$ cat config.mk
export PLATFORM = asap7
export DESIGN_NAME = cpu_timing_interrupt_seq
export DESIGN_NICKNAME = d
export VERILOG_FILES = /design/src/rtl/cpu_timing_interrupt_seq_pkg.sv /design/src/rtl/io_flag_hs.sv /design/src/rtl/cpu_timing_interrupt_seq.sv
export SDC_FILE = /design/constraint.sdc
export NUM_CORES = 1
export LEC_CHECK = 0
export BUFFER_PORTS_ARGS = -buffer_cell BUFx2_ASAP7_75t_R
export CELL_PAD_IN_SITES_DETAIL_PLACEMENT = 1
export CELL_PAD_IN_SITES_GLOBAL_PLACEMENT = 1
export CORE_MARGIN = 1
export CORE_UTILIZATION = 36
export CORNER = TC
export CTS_CLUSTER_DIAMETER = 50
export DETAILED_ROUTE_END_ITERATION = 16
export PLACE_DENSITY = 0.77
export SLEW_MARGIN = 10
export SYNTH_ARGS = -nofsm -noshare
export SYNTH_HDL_FRONTEND = slang
export SYNTH_SLANG_ARGS = --single-unit
export TNS_END_PERCENT = 50
$ cat constraint.sdc
# times in ps, capacitances in fF
create_clock -name clk -period 260 [get_ports clk]
set_input_delay 52 -clock clk [delete_from_list [all_inputs] [get_ports clk]]
set_output_delay 52 -clock clk [all_outputs]
set_load 0.5 [all_outputs]
$ cat src/rtl/cpu_timing_interrupt_seq_pkg.sv
// rtl/cpu_timing_interrupt_seq_pkg.sv - opcode, B-bit and sequence-end constants for the timing sequencer
package cpu_timing_interrupt_seq_pkg;

  typedef enum logic [2:0] {
    OP_AND    = 3'd0,
    OP_ADD    = 3'd1,
    OP_LDA    = 3'd2,
    OP_STA    = 3'd3,
    OP_BUN    = 3'd4,
    OP_BSA    = 3'd5,
    OP_ISZ    = 3'd6,
    OP_REG_IO = 3'd7
  } opcode_e;

  localparam int B_HLT = 0;
  localparam int B_SZE = 1;
  localparam int B_SZA = 2;
  localparam int B_SNA = 3;
  localparam int B_SPA = 4;
  localparam int B_IOF = 6;
  localparam int B_ION = 7;
  localparam int B_SKO = 8;
  localparam int B_SKI = 9;
  localparam int B_OUT = 10;
  localparam int B_INP = 11;

  localparam logic [2:0] T_END_INT   = 3'd2;
  localparam logic [2:0] T_END_REG   = 3'd3;
  localparam logic [2:0] T_END_SHORT = 3'd4;
  localparam logic [2:0] T_END_MEM   = 3'd5;
  localparam logic [2:0] T_END_ISZ   = 3'd6;

  // Timing state at which each instruction returns the sequence counter to T0.
  function automatic logic [2:0] end_time(opcode_e op);
    case (op)
      OP_AND, OP_ADD, OP_LDA, OP_BSA: return T_END_MEM;
      OP_STA, OP_BUN:                 return T_END_SHORT;
      OP_ISZ:                         return T_END_ISZ;
      default:                        return T_END_REG;
    endcase
  endfunction

endpackage

$ cat src/rtl/io_flag_hs.sv
// rtl/io_flag_hs.sv - FGI/FGO flags with keyboard and printer ready/valid handshakes
module io_flag_hs (
  input  logic clk,
  input  logic rst,
  input  logic inp_clr,
  input  logic out_load,
  input  logic in_valid,
  output logic in_ready,
  output logic out_valid,
  input  logic out_ready,
  output logic fgi,
  output logic fgo
);

  assign in_ready = ~fgi;

  always_ff @(posedge clk) begin
    if (rst) begin
      fgi       <= 1'b0;
      fgo       <= 1'b1;
      out_valid <= 1'b0;
    end else begin
      // INP only executes while FGI=1, when no byte can be accepted.
      if (inp_clr)
        fgi <= 1'b0;
      else if (in_valid && in_ready)
        fgi <= 1'b1;

      if (out_load) begin
        fgo       <= 1'b0;
        out_valid <= 1'b1;
      end else if (out_valid && out_ready) begin
        fgo       <= 1'b1;
        out_valid <= 1'b0;
      end
    end
  end

endmodule

$ cat src/rtl/cpu_timing_interrupt_seq.sv
// rtl/cpu_timing_interrupt_seq.sv - sequence counter, opcode latch, interrupt cycle and start/stop control
module cpu_timing_interrupt_seq #(
  parameter int   SC_W      = 3,
  parameter logic START_RUN = 1'b1
) (
  input  logic        clk,
  input  logic        rst,
  input  logic [2:0]  ir_op,
  input  logic        ir_i,
  input  logic [11:0] ir_b,
  input  logic        ac_sign,
  input  logic        ac_zero,
  input  logic        e_flag,
  input  logic        dr_zero,
  input  logic        start,
  input  logic        in_valid,
  output logic        in_ready,
  output logic        out_valid,
  input  logic        out_ready,
  output logic [7:0]  T,
  output logic [7:0]  D,
  output logic        I,
  output logic        R,
  output logic        IEN,
  output logic        FGI,
  output logic        FGO,
  output logic        S,
  output logic        skip
);
  import cpu_timing_interrupt_seq_pkg::*;

  localparam int NT = 1 << SC_W;
  localparam logic [NT-1:0] ONE = NT'(1);

  logic [SC_W-1:0] sc;
  logic [NT-1:0]   t_vec, d_q, t_end;
  logic            i_q, r_q, ien_q, s_q;
  logic            fgi, fgo;
  logic            reg_ref, io_ref, clr, int_done, fetch, r_set;
  logic            hlt, inp, out_cmd, ion, iof;
  logic            unused_b5;

  assign t_vec = s_q ? (ONE << sc) : '0;

  assign reg_ref  = d_q[OP_REG_IO] & ~i_q & t_vec[T_END_REG];
  assign io_ref   = d_q[OP_REG_IO] &  i_q & t_vec[T_END_REG];
  assign hlt      = reg_ref & ir_b[B_HLT];
  assign inp      = io_ref & ir_b[B_INP];
  assign out_cmd  = io_ref & ir_b[B_OUT];
  assign ion      = io_ref & ir_b[B_ION];
  assign iof      = io_ref & ir_b[B_IOF];
  assign int_done = r_q & t_vec[T_END_INT];
  assign fetch    = ~r_q & t_vec[2];
  // Interrupt entry waits until the fetch of the current instruction is over.
  assign r_set    = s_q & ~r_q & ~(|t_vec[2:0]) & ien_q & (fgi | fgo);
  assign unused_b5 = ir_b[5];

  always_comb begin
    t_end = '0;
    for (int k = 0; k < NT; k++)
      t_end[k] = t_vec[end_time(opcode_e'(k[2:0]))];
  end

  assign clr = int_done | (|(d_q & t_end));

  assign skip = (reg_ref & ((ir_b[B_SPA] & ~ac_sign) | (ir_b[B_SNA] & ac_sign) |
                            (ir_b[B_SZA] & ac_zero)  | (ir_b[B_SZE] & ~e_flag))) |
                (io_ref  & ((ir_b[B_SKI] & fgi) | (ir_b[B_SKO] & fgo))) |
                (d_q[OP_ISZ] & t_vec[T_END_ISZ] & dr_zero);

  always_ff @(posedge clk) begin
    if (rst) begin
      sc    <= '0;
      s_q   <= START_RUN;
      r_q   <= 1'b0;
      ien_q <= 1'b0;
      d_q   <= '0;
      i_q   <= 1'b0;
    end else if (!s_q) begin
      if (start) begin
        s_q <= 1'b1;
        sc  <= '0;
      end
    end else begin
      sc <= clr ? '0 : sc + SC_W'(1);
      if (hlt)
        s_q <= 1'b0;
      if (fetch) begin
        d_q <= ONE << ir_op;
        i_q <= ir_i;
      end
      if (r_set)
        r_q <= 1'b1;
      else if (int_done)
        r_q <= 1'b0;
      if (int_done || iof)
        ien_q <= 1'b0;
      else if (ion)
        ien_q <= 1'b1;
    end
  end

  always_ff @(posedge clk) begin
    if (!rst && s_q && (&sc))
      assert (clr);
  end

  io_flag_hs u_io (
    .clk      (clk),
    .rst      (rst),
    .inp_clr  (inp),
    .out_load (out_cmd),
    .in_valid (in_valid),
    .in_ready (in_ready),
    .out_valid(out_valid),
    .out_ready(out_ready),
    .fgi      (fgi),
    .fgo      (fgo)
  );

  assign T   = t_vec;
  assign D   = d_q;
  assign I   = i_q;
  assign R   = r_q;
  assign IEN = ien_q;
  assign FGI = fgi;
  assign FGO = fgo;
  assign S   = s_q;

endmodule

$ cat asap7_excerpts/config.mk
# Excerpt of asap7/config.mk
# The design's config.mk overrides what is set with ?=.
export DONT_USE_CELLS          = *x1p*_ASAP7* *xp*_ASAP7*
export DONT_USE_CELLS          += SDF* ICG*
export IO_PLACER_H             ?= M4
export IO_PLACER_V             ?= M5
export PLACE_DENSITY ?= 0.60
export MIN_ROUTING_LAYER       ?= M2
export MIN_CLK_ROUTING_LAYER   ?= M4
export MAX_ROUTING_LAYER       ?= M7
$ cat asap7_excerpts/tech.lef
# Excerpt of asap7/lef/asap7_tech_1x_201209.lef
LAYER M1
  TYPE ROUTING ;
  DIRECTION VERTICAL ;
  PITCH 0.036 ;
  WIDTH 0.018 ;
END M1
LAYER M2
  TYPE ROUTING ;
  DIRECTION HORIZONTAL ;
  WIDTH 0.018 ;
  PITCH 0.045 0.036 ;
END M2
LAYER M3
  TYPE ROUTING ;
  DIRECTION VERTICAL ;
  PITCH 0.036 ;
  WIDTH 0.018 ;
END M3
LAYER M4
  TYPE ROUTING ;
  DIRECTION HORIZONTAL ;
  PITCH 0.048 ;
  WIDTH 0.024 ;
END M4
LAYER M5
  TYPE ROUTING ;
  DIRECTION VERTICAL ;
  PITCH 0.048 ;
  WIDTH 0.024 ;
END M5
LAYER M6
  TYPE ROUTING ;
  DIRECTION HORIZONTAL ;
  PITCH 0.064 ;
  WIDTH 0.032 ;
END M6
LAYER M7
  TYPE ROUTING ;
  DIRECTION VERTICAL ;
  PITCH 0.064 ;
  WIDTH 0.032 ;
  TYPE ROUTING ;
  DIRECTION VERTICAL ;
END M7
# Excerpt of asap7/lef/asap7sc7p5t_28_R_1x_220121a.lef
SITE asap7sc7p5t
  CLASS CORE ;
  SIZE 0.054 BY 0.270 ;
END asap7sc7p5t
$ cat asap7_excerpts/setRC.tcl
# Excerpt of asap7/setRC.tcl
# Resistance in kohm and capacitance in fF, per um of wire. Final timing uses extracted values instead.
set_layer_rc -layer M2 -resistance 4.62311E-02 -capacitance 1.84542E-01
set_layer_rc -layer M3 -resistance 3.63251E-02 -capacitance 1.53955E-01
set_layer_rc -layer M4 -resistance 2.03083E-02 -capacitance 1.89434E-01
set_layer_rc -layer M5 -resistance 1.93005E-02 -capacitance 1.71593E-01
set_layer_rc -layer M6 -resistance 1.18619E-02 -capacitance 1.76146E-01
set_layer_rc -layer M7 -resistance 1.25311E-02 -capacitance 1.47030E-01
set_wire_rc -signal -resistance 3.23151E-02 -capacitance 1.73323E-01
set_wire_rc -clock -resistance 5.13971E-02 -capacitance 1.44549E-01
$ cat asap7_excerpts/cells.lib
/* An excerpt, not the whole library; the values are those that the flow read. Cells: for some kinds
   of gate, the type with the most instances after synthesis (run 1). It also covers part of the
   worst setup path after layout (run 1). Delay tables are given for some arcs of that path, cut to
   the rows and columns near its slews and loads. Where several tables fit an arc's edges, the
   slowest sets its delay; tables that set no delay on this path are left out. Units and nominal
   conditions, the same in each file, are given once. Everything else is left out. */
/* asap7/lib/NLDM/asap7sc7p5t_AO_RVT_TT_nldm_211120.lib.gz */
library (asap7sc7p5t_AO_RVT_TT_nldm_211120) {
  delay_model : table_lookup;
  capacitive_load_unit (1,ff);
  leakage_power_unit : "1pW";
  time_unit : "1ps";
  voltage_unit : "1V";
  nom_temperature : 25;
  nom_voltage : 0.7;
  operating_conditions (PVT_0P7V_25C) {
    process : 1;
    temperature : 25;
    voltage : 0.7;
  }
  lu_table_template (delay_template_7x7_x1) {
    variable_1 : input_net_transition;
    variable_2 : total_output_net_capacitance;
  }
  cell (AO32x1_ASAP7_75t_R) {
    area : 0.11664;
    pin (Y) {
      direction : output;
      function : "(A1 * A2 * A3) + (B1 * B2)";
      timing () {
        related_pin : "B2";
        timing_sense : positive_unate;
        timing_type : combinational;
        when : "(A1 * A2 * !A3 * B1)";
        cell_rise (delay_template_7x7_x1) {
          index_1 ("10, 20, 40, 80");
          index_2 ("0.72, 1.44");
          values ( \
            "23.8189, 27.7718", \
            "26.075, 30.023", \
            "30.0345, 34.0447", \
            "36.021, 40.1772" \
          );
        }
      }
    }
    pin (A1) {
      direction : input;
      capacitance : 0.502399;
    }
    pin (A2) {
      direction : input;
      capacitance : 0.416872;
    }
    pin (A3) {
      direction : input;
      capacitance : 0.465327;
    }
    pin (B1) {
      direction : input;
      capacitance : 0.443051;
    }
    pin (B2) {
      direction : input;
      capacitance : 0.401133;
    }
  }
}
/* asap7/lib/NLDM/asap7sc7p5t_INVBUF_RVT_TT_nldm_220122.lib.gz */
library (asap7sc7p5t_INVBUF_RVT_TT_nldm_211120) {
  lu_table_template (delay_template_7x7_x1) {
    variable_1 : input_net_transition;
    variable_2 : total_output_net_capacitance;
  }
  cell (BUFx3_ASAP7_75t_R) {
    area : 0.08748;
    pin (Y) {
      direction : output;
      function : "A";
      timing () {
        related_pin : "A";
        timing_sense : positive_unate;
        timing_type : combinational;
        cell_rise (delay_template_7x7_x1) {
          index_1 ("10, 20");
          index_2 ("1.44, 2.88, 5.76");
          values ( \
            "17.108, 19.5031, 23.7218", \
            "20.3993, 22.7706, 26.961" \
          );
        }
      }
    }
    pin (A) {
      direction : input;
      capacitance : 0.62959;
    }
  }
  cell (INVx1_ASAP7_75t_R) {
    area : 0.04374;
    leakage_power () {
      value : 51.1588;
    }
    pin (Y) {
      direction : output;
      function : "!A";
    }
    pin (A) {
      direction : input;
      capacitance : 0.619928;
    }
  }
}
/* asap7/lib/NLDM/asap7sc7p5t_OA_RVT_TT_nldm_211120.lib.gz */
library (asap7sc7p5t_OA_RVT_TT_nldm_211120) {
  cell (OA21x2_ASAP7_75t_R) {
    area : 0.10206;
    leakage_power () {
      value : 177.822;
    }
    pin (Y) {
      direction : output;
      function : "(A1 * B) + (A2 * B)";
    }
    pin (A1) {
      direction : input;
      capacitance : 0.554684;
    }
    pin (A2) {
      direction : input;
      capacitance : 0.584891;
    }
    pin (B) {
      direction : input;
      capacitance : 0.572654;
    }
  }
}
/* asap7/lib/NLDM/asap7sc7p5t_SEQ_RVT_TT_nldm_220123.lib */
library (asap7sc7p5t_SEQ_RVT_TT_nldm_220123) {
  lu_table_template (delay_template_7x7) {
    variable_1 : input_net_transition;
    variable_2 : total_output_net_capacitance;
  }
  cell (DFFHQNx1_ASAP7_75t_R) {
    area : 0.2916;
    leakage_power () {
      value : 229.737;
    }
    pin (QN) {
      direction : output;
      function : "IQN";
      timing () {
        related_pin : "CLK";
        timing_sense : non_unate;
        timing_type : rising_edge;
        cell_fall (delay_template_7x7) {
          index_1 ("20, 40, 80");
          index_2 ("1.44, 2.88, 5.76");
          values ( \
            "55.6394, 63.9543, 76.3841", \
            "61.2689, 69.5821, 82.014", \
            "69.0054, 77.3232, 89.7627" \
          );
        }
      }
    }
    pin (CLK) {
      direction : input;
      capacitance : 0.474736;
    }
    pin (D) {
      direction : input;
      capacitance : 0.558822;
    }
    ff (IQN,IQNN) {
      clocked_on : "CLK";
      next_state : "!D";
    }
  }
}
/* asap7/lib/NLDM/asap7sc7p5t_SIMPLE_RVT_TT_nldm_211120.lib.gz */
library (asap7sc7p5t_SIMPLE_RVT_TT_nldm_211120) {
  lu_table_template (delay_template_7x7_x1) {
    variable_1 : input_net_transition;
    variable_2 : total_output_net_capacitance;
  }
  cell (AND2x2_ASAP7_75t_R) {
    area : 0.08748;
    leakage_power () {
      value : 149.786;
    }
    pin (Y) {
      direction : output;
      function : "(A * B)";
    }
    pin (A) {
      direction : input;
      capacitance : 0.483326;
    }
    pin (B) {
      direction : input;
      capacitance : 0.526322;
    }
  }
  cell (AND4x2_ASAP7_75t_R) {
    area : 0.11664;
    pin (Y) {
      direction : output;
      function : "(A * B * C * D)";
      timing () {
        related_pin : "D";
        timing_sense : positive_unate;
        timing_type : combinational;
        cell_rise (delay_template_7x7_x1) {
          index_1 ("20, 40");
          index_2 ("1.44, 2.88");
          values ( \
            "38.3768, 43.1163", \
            "41.1233, 45.8647" \
          );
        }
      }
    }
    pin (A) {
      direction : input;
      capacitance : 0.594102;
    }
    pin (B) {
      direction : input;
      capacitance : 0.551155;
    }
    pin (C) {
      direction : input;
      capacitance : 0.548683;
    }
    pin (D) {
      direction : input;
      capacitance : 0.565816;
    }
  }
  cell (NOR2x1_ASAP7_75t_R) {
    area : 0.08748;
    pin (Y) {
      direction : output;
      function : "(!A * !B)";
      timing () {
        related_pin : "B";
        timing_sense : negative_unate;
        timing_type : combinational;
        cell_rise (delay_template_7x7_x1) {
          index_1 ("40, 80");
          index_2 ("0.72, 1.44");
          values ( \
            "15.6756, 20.4139", \
            "19.9003, 26.358" \
          );
        }
      }
    }
    pin (A) {
      direction : input;
      capacitance : 1.00136;
    }
    pin (B) {
      direction : input;
      capacitance : 1.01718;
    }
  }
}
# Yosys cells after proc, flatten, opt, wreduce, memory -nomap -nowiden
# Index checks and enable logic that the tools add are counted.
# op_classes
add_sub_neg,1
n_shift,2
muxes,15
bitwise,40
n_reduce_logical,13
# ops
cell,n
bitwise AND 1 bit,25
left shift 1 x 3 -> 8 bit (first input constant),2
two-way mux 1 bit,11
two-way mux 3 bit,3
bitwise AND 8 bit,1
two-way mux 8 bit,1
bitwise OR 1 bit,8
nonzero test 2 bit,4
OR reduction 8 bit,1
inverter 1 bit,6
AND reduction 2 bit,3
adder 3 x 1 -> 3 bit (second input constant),1
OR reduction 3 bit,1
logical AND 1 bit,2
OR reduction 2 bit,1
logical OR 1 bit,1
# totals
register_bits,18
in_bits,25
out_inout_bits,25
elab_cells,80

# Longest topological paths before layout
# Gate-level depths: netlist (run 1).
# logic_depth
word_depth,9
depth_mapped,7
depth_no_buf,5

# By module
# A second synthesis (run 1) with hierarchy kept.
# hier_totals
cells_unflattened,138
hier_area_um2,16.125
# modules_own_cells
module,n_inst,cells_per_inst,area_each_um2,seq_area_each_um2
cpu_timing_interrupt_seq,1,125,14.434,4.374
io_flag_hs,1,13,1.691,0.875

# Worst setup path before layout (run 1)
# OpenSTA, ideal clock, no wires.
# synth_timing
path_type,reg2reg
from,reg s_q (netlist: S)
to,reg sc[0]
setup_time_ps,20.6
arrival_time_ps,222.4
required_time_ps,239.4
path_slack_ps,17.0
path_stages_with_launch,7
path_buffers,1
synth_period_minus_slack_ps,243.0
path_cell_list,DFFHQNx1 INVx2 BUFx6f AND4x2 AO221x1 OR4x1 NAND2x1
# synth_via
elab_chain_cells,6
elab_cells_between_ends,8
classes_between,3 x mux; 3 x bitwise; 2 x reduce/logical
# synth_lines
element,line_no,source
"start, declared",cpu_timing_interrupt_seq.sv:37,"logic i_q, r_q, ien_q, s_q;"
"start signal, assigned",cpu_timing_interrupt_seq.sv:74,s_q <= START_RUN;
"start signal, assigned",cpu_timing_interrupt_seq.sv:81,s_q <= 1'b1;
"start signal, assigned",cpu_timing_interrupt_seq.sv:87,s_q <= 1'b0;
two-way mux 8 bit,cpu_timing_interrupt_seq.sv:43,assign t_vec = s_q ? (ONE << sc) : '0;
bitwise AND 8 bit,cpu_timing_interrupt_seq.sv:64,assign clr = int_done | (|(d_q & t_end));
OR reduction 8 bit,cpu_timing_interrupt_seq.sv:64,
bitwise OR 1 bit,cpu_timing_interrupt_seq.sv:64,
two-way mux 3 bit,cpu_timing_interrupt_seq.sv:85,sc <= clr ? '0 : sc + SC_W'(1);
two-way mux 3 bit,cpu_timing_interrupt_seq.sv:79,end else if (!s_q) begin
"end signal, assigned",cpu_timing_interrupt_seq.sv:85,
"end, declared",cpu_timing_interrupt_seq.sv:35,logic [SC_W-1:0] sc;
# Several ways; a longest one is shown, not always the timed one.
# A chain may end at the register's enable or synchronous reset.

# Final worst setup path (run 1)
# layout_timing
from,reg sc[1]
to,out skip
# layout_via
elab_chain_cells,6
elab_cells_between_ends,10
classes_between,1 x shift; 1 x mux; 8 x bitwise
# layout_lines
element,line_no,source
left shift 1 x 3 -> 8 bit *,cpu_timing_interrupt_seq.sv:43,
two-way mux 8 bit *,cpu_timing_interrupt_seq.sv:43,
"bitwise AND 1 bit, on equally long branches","cpu_timing_interrupt_seq.sv:45, cpu_timing_interrupt_seq.sv:46",
"bitwise AND 1 bit, on equally long branches","cpu_timing_interrupt_seq.sv:66, cpu_timing_interrupt_seq.sv:68",
bitwise OR 1 bit,cpu_timing_interrupt_seq.sv:67,(ir_b[B_SZA] & ac_zero) | (ir_b[B_SZE] & ~e_flag))) |
bitwise OR 1 bit *,cpu_timing_interrupt_seq.sv:68,(io_ref & ((ir_b[B_SKI] & fgi) | (ir_b[B_SKO] & fgo))) |
"end, declared",cpu_timing_interrupt_seq.sv:28,output logic skip
# Every way passes the cells marked *; elsewhere a longest branch is shown, timed or not.

# Use of the excerpt's cells after synthesis (run 1)
# synth_cell_usage
cell,n,total_area_um2
INVx1,25,1.094
DFFHQNx1,18,5.249
AND2x2,14,1.225
OA21x2,10,1.021
AO32x1,2,0.233
NOR2x1,2,0.175
AND4x2,1,0.117
BUFx3,1,0.087
types not in the excerpt (18),61,6.459
total,134,15.659

# Cell delays on the worst setup path of the routed design (run 1)
# Loads are pin plus wire capacitance. Wire resistance can move a delay away from a plain table lookup.
# layout_path_start
path_type,reg2out
launch_clk_at_ps,44.6
# layout_path_arcs
cell,pins,edge_in_out,wire_delay_in_ps,input_slew_ps,fanout,load_fF,arc_delay_ps
DFFHQNx1,CLK->QN,rise->fall,0.0,31.9,4,4.21,72.9
NOR2x1,B->Y,fall->rise,0.4,45.4,2,1.38,20.7
AND4x2,D->Y,rise->rise,0.1,25.3,4,2.41,42.2
AO32x1,B2->Y,rise->rise,0.1,21.5,1,0.77,26.6
BUFx3,A->Y,rise->rise,0.1,14.1,1,0.66,17.1
# layout_path_end
arrival_time_ps,225.0
required_time_ps,208.0
path_slack_ps,-17.0

==> results.yml, run 1 <==
placement:
  gp_congestion: 0.509
  dp_hpwl_um: 314
  numPortBuffers: 48
floorplan:
  initial_core_util_pct: 37.0
  die_y_um: 8.60
  core-area_sq_um: 42.3
  fp.dieW_um: 8.60
  die_area_sq_um: 73.9
  rows: 24
  ios: 50
logic_synthesis:
  synth_cells: 134
  ys_types: 26
  ys_ff_latch: 18
  synth_comb_area_leader: "simple AND/OR/NAND/NOR gates"
  syn_area_sq_um: 15.7
  yosys_warnings: 1
  synthXorXnorAreaFrac_pct: 1.02
  yosysSeqAreaShare_pct: 33.5
  synth_compound_area_share_pct: 24.0
  syn_avg_cell_area_sq_um: 0.117
  syn_nets: 159
  synth_fa_ha_area_share_pct: 0
  yosys.area_share.simple_pct: 29.0
setup_path:
  worst_setup_path_start_kind: "flip-flop"
  critPathArrivalTime_ps: 225
  slowest_delay_ps: 73
  criticalPathCategory: "reg2out"
  path_depth: 4
  crit_fanout: 4
  path_delay_family: "flip-flops"
  endpoint_kind: "output pin"
  path_buf_inv: 1
  crit_chain: "NOR2x1 -> AND4x2 -> AO32x1 -> BUFx3"
  cp_data_required_time_ps: 208
  worst-r2r-cell-count: 6
  cp_slowest_cell: "DFFHQNx1"
sta:
  fmax_ghz: 3.61
  grt_setup_unrepaired: "true"
  period_share_pct: 107
  slew_headroom_pct: 80.6
  tightest_slew_ps: 62.0
  setup_viol: 1
  fin_ws_ps: -17.0
  clock_skew_ps: 4.12
  fin_crit_ps: 277
  hold_viol: 0
  slew_violations: 0
  hold_slack_ps: 20.1
pwr:
  clockPowerShare_pct: 21.8
  p_leak_uw: 0.0216
  peakVddDrop_uv: 1580
  switching_share_pct: 27.7
  pwr-share-comb_pct: 26.5
  p_int_uw: 123
  power.density_nw_per_um2: 7870
  seqPwrFrac_pct: 51.8
  switchingPower_uw: 47.1
drt:
  wl_per_cell_um: 1.57
  vias_per_cell: 5.68
  drc: 0
  ant_nets: 0
  vias: 1375
  drtIter0Drc: 8
  drt_first_pass_iters: 3
  wl_um: 379
min_path:
  holdPathStages: 2
  hold_path.class: "in2reg"
clocking:
  htreeDepth: 1
  clock-sinks: 18
  cts-buffers-inserted: 3
  root_buffer: "BUFx2"
  clock_latency_ps: 45
  clk_pin_slew_worst_paths_ps: 32
  clock_path_buffers: 2
  cts_tree: "done"
finish:
  fill_cells: 325
  layout_common_cells: "BUFx2 (49), INVx1 (24), BUFx3 (18), DFFHQNx1 (17), AND2x2 (13)"
  postLayoutCoreUtil_pct: 50.9
  synthToLayoutAreaGrowth_pct: 37.7
  fin_nets: 221
  drive_above_1_share_pct: 52.6
  final-seq-area_sq_um: 5.26
  layout_commonest_cell: "BUFx2"
  num_antenna_cells: 0
  multi_input_area_sq_um: 8.53
global_route:
  overflow: 0
  grt_use_total_pct: 6.44
  grt_first_pass_wirelength_um: 620
  grt_pass1_vias: 1415
  grt_max_degree: 14
outcome:
  violations: "setup timing"
  status: "finished, violations left"
run:
  max-cap-violations: 0
[registers in the layout (all words and copies together), names as in the netlist]
name and count:
u_io.fgi 1, IEN 1, D 8, I 1, S 1, u_io.fgo 1
u_io.out_valid 1, R 1, sc 3
[layout make-up]
type,instances,area share (%)
Multi-Input combinational cell,82,39.6
Sequential cell,18,24.4
Clock buffer,3,1.01
Inverter,27,5.68
Timing Repair Buffer,64,22.9
Tap cell,48,6.49
[repair_timing]
item / CTS / global route
pin swaps: 2 / 3
resized for setup: 3 / 3
endpoints found under the setup margin: 8 / 8
hold buffers: 0 / 0
setup buffers: 7 / 2
[per-stage QoR]
stage,instance area (sq um),setup TNS [ps],total power (uW),setup WS (ps),std cells
floorplan,15.7,0,118,17.0,134
global placement,20.5,-5.46,132,-5.46,231
detailed placement,20.5,-6.01,133,-6.01,231
CTS,21.3,-18.5,168,-18.5,240
global route,21.6,-30.7,174,-25.3,242
finish,21.6,-17.0,170,-17.0,242
[synthesized netlist by cell type]
| cell | count | area (sq um) |
|---|---|---|
| BUFx3 | 1 | 0.0875 |
| NOR2x1 | 2 | 0.175 |
| AND2x2 | 14 | 1.22 |
| AND3x1 | 5 | 0.437 |
| OR5x1 | 1 | 0.117 |
| INVx2 | 2 | 0.117 |
| DFFHQNx1 | 18 | 5.25 |
| AND4x2 | 1 | 0.117 |
| OAI21x1 | 2 | 0.233 |
| AO32x1 | 2 | 0.233 |
| OA21x2 | 10 | 1.02 |
| BUFx2 | 3 | 0.219 |
| INVx1 | 25 | 1.09 |
| OA211x2 | 1 | 0.117 |
| NAND2x1 | 4 | 0.350 |
| XOR2x2 | 1 | 0.160 |
| AND2x4 | 1 | 0.146 |
| OR2x2 | 1 | 0.0875 |
| OR4x1 | 8 | 0.816 |
| BUFx6f | 3 | 0.437 |
| NAND2x2 | 1 | 0.146 |
| AO21x1 | 8 | 0.700 |
| AOI211x1 | 1 | 0.175 |
| AND4x1 | 9 | 0.919 |
| AO221x1 | 4 | 0.583 |
| AOI21x1 | 6 | 0.700 |
[worst paths after layout]
check / startpoint / endpoint / slack, ps
worst max-delay path: sc[1] / skip / -17
worst min-delay path: ir_b[6] / IEN / 20
worst max register to register: sc[1] / D[4] / 15
worst min register to register: IEN / R / 63
[worst register-to-register path, delay by kind of cell, from the launching register on]
family,cells,stage delay [ps]
buffers and inverters,2,45
flip-flops,1,73
AO/OA/AOI/OAI,1,22
AND/OR/NAND/NOR,3,99
[cells by family (layout without fill, tap and decap cells)]
| logic type | after synthesis | in the layout |
|---|---|---|
| xor+xnor | 1 | 1 |
| buf+inv | 34 | 94 |
| compound gates | 34 | 34 |
| simple gates | 47 | 47 |
| flops | 18 | 18 |
[per-layer routing]
metal,GRT usage [%],wire length (um)
M7,0,0
M6,0,0
M5,3.28,23
M4,2.36,27
M3,13.2,184
M2,12.4,144
[power groups by stage]
stage / combinational [uW] / sequential, uW / clock (uW)
after floorplan: 27.9 / 90.0 / 0
after detailed placement: 41.2 / 91.7 / 0
after global routing: 47.3 / 88.1 / 38.9
after CTS: 43.3 / 87.8 / 37.2
after global placement: 40.7 / 91.6 / 0
final: 44.9 / 87.9 / 36.9
Note: power is estimated with default switching activity, not from simulation.
==> inputs of run 2 (changes only) <==
CTS_BUF_LIST = BUFx4_ASAP7_75t_R BUFx8_ASAP7_75t_R BUFx16f_ASAP7_75t_R   (was default)
PLACE_DENSITY = 0.83   (was 0.77)
==> results.yml, run 2 (synthesis results as in run 1) <==
setup_path:
  criticalPathCategory: "reg2out"
  r2r-end: "D[6]"
  crit-reg2reg-launch: "sc[1]"
  worst-r2r-cell-count: 6
  crit_fanout: 4
  endpoint_kind: "output pin"
  cp_data_required_time_ps: 208
  worst-r2r-setup-slack_ps: 10
  worst_setup_path_start_kind: "flip-flop"
  critPathArrivalTime_ps: 222
sta:
  period_share_pct: 105
  setup_viol: 4
  clock_skew_ps: 3.08
  hold_viol: 0
  tightest_slew_ps: 62.4
  fin_ws_ps: -13.6
  fmax_ghz: 3.66
  slew_headroom_pct: 80.5
  slew_violations: 0
  grt_setup_unrepaired: "true"
  fin_crit_ps: 274
  hold_slack_ps: 12.9
floorplan:
  initial_core_util_pct: 37.0
  ios: 50
  die_y_um: 8.60
  die_area_sq_um: 73.9
  fp.dieW_um: 8.60
  core-area_sq_um: 42.3
  rows: 24
drt:
  wl_m2_um: 145
  wl_per_cell_um: 1.63
  wl_m3_um: 199
  drt_first_pass_iters: 4
  wl_um: 398
  ant_nets: 0
  vias: 1430
  drtIter0Drc: 20
  wl_m4_um: 33
  vias_per_cell: 5.86
  drc: 0
min_path:
  min_to: "IEN"
  hp-start: "ir_b[6]"
  hold_path.class: "in2reg"
  holdPathStages: 2
placement:
  gp_congestion: 0.515
  numPortBuffers: 48
  dp_hpwl_um: 329
  place_ws_ps: -7.20
pwr:
  p_leak_uw: 0.0228
  seqPwrFrac_pct: 45.4
  p_int_uw: 145
  p_total_uw: 193
  power.density_nw_per_um2: 8780
  clockPowerShare_pct: 31.0
  peakVddDrop_uv: 2040
  pwr-share-comb_pct: 23.7
  switching_share_pct: 25.1
  switchingPower_uw: 48.6
global_route:
  grt_max_degree: 14
  grt_pass1_vias: 1452
  grt_use_total_pct: 6.80
  grt_first_pass_wirelength_um: 662
  overflow: 0
outcome:
  violations: "setup timing"
  status: "finished, violations left"
clocking:
  clock_latency_ps: 52
  clock-sinks: 18
  cts_tree: "done"
  htreeDepth: 1
  root_buffer: "BUFx4"
  clk_pin_slew_worst_paths_ps: 22
  clock_path_buffers: 2
  cts-buffers-inserted: 3
run:
  max-cap-violations: 0
finish:
  largest_reg_flops: 8
  num_antenna_cells: 0
  fin_nets: 222
  synthToLayoutAreaGrowth_pct: 40.5
  drive_above_1_share_pct: 53.1
  layout_commonest_cell: "BUFx2"
  fill_cells: 329
  postLayoutCoreUtil_pct: 52.0
  layout_common_cells: "BUFx2 (44), INVx1 (24), BUFx3 (19), DFFHQNx1 (17), AND2x2 (14)"
[run 2: cell types whose count changed in the layout (fill, tap and decap cells not counted), sizes merged]
| cell | previous run | this run |
|---|---|---|
| BUF | 67 | 69 |
[run 2: power groups by stage]
stage               logic [uW]  clock network (uW)  registers [uW]
floorplan                 27.9                   0            90.0
global placement          40.1                   0            91.4
detailed placement        40.9                   0            91.5
CTS                       45.4                60.6            87.6
global route              47.9                62.7            87.8
finish                    45.7                59.8            87.6
[run 2: stage by stage]
step                instance area, sq um  cells  setup TNS, ps
floorplan                           15.7    134              0
global placement                    20.5    231          -5.77
detailed placement                  20.5    231          -7.20
CTS                                 22.0    244          -14.0
global route                        22.0    244          -53.8
finish                              22.0    244          -15.7
[run 2: worst max-delay path by stage]
stage,start,slack (ps),to
global route,S,-19,skip
CTS,sc[1],-13,skip
finish,sc[1],-14,skip
global placement,ac_sign,-6,skip
detailed placement,ac_sign,-7,skip
floorplan,S,17,sc[0]
[run 2: what timing repair did]
action	4_1_cts	5_1_grt
hold buffers	0	0
pin swaps	4	2
resized for setup	6	3
setup buffers	11	1
hold endpoints to repair	0	0
endpoints found under the setup margin	8	8
[run 2: area by class of cell]
cell class | instances | area, sq um | share of cell area (%)
multi-input cells | 82 | 8.47 | 38.5
flip-flops and latches | 18 | 5.26 | 23.9
repair buffers | 65 | 5.16 | 23.5
well taps | 48 | 1.40 | 6.36
inverters | 27 | 1.22 | 5.57
clock buffers | 4 | 0.481 | 2.19
[run 2: worst max-delay path, cell delays in order (launching register included)]
cell	delay (ps)
DFFHQNx1	69
NOR2x1	21
AND4x2	36
AO32x1	25
BUFx3	17
[run 2: per-layer routing]
metal  part of all wire (%)  vias up  GRT usage (%)
M1                        -      583              -
M2                       36      740           13.6
M3                       50       81           14.1
M4                      8.3       26           2.63
M5                      5.0        0           2.47
M6                        0        0              0
M7                        0        -              0
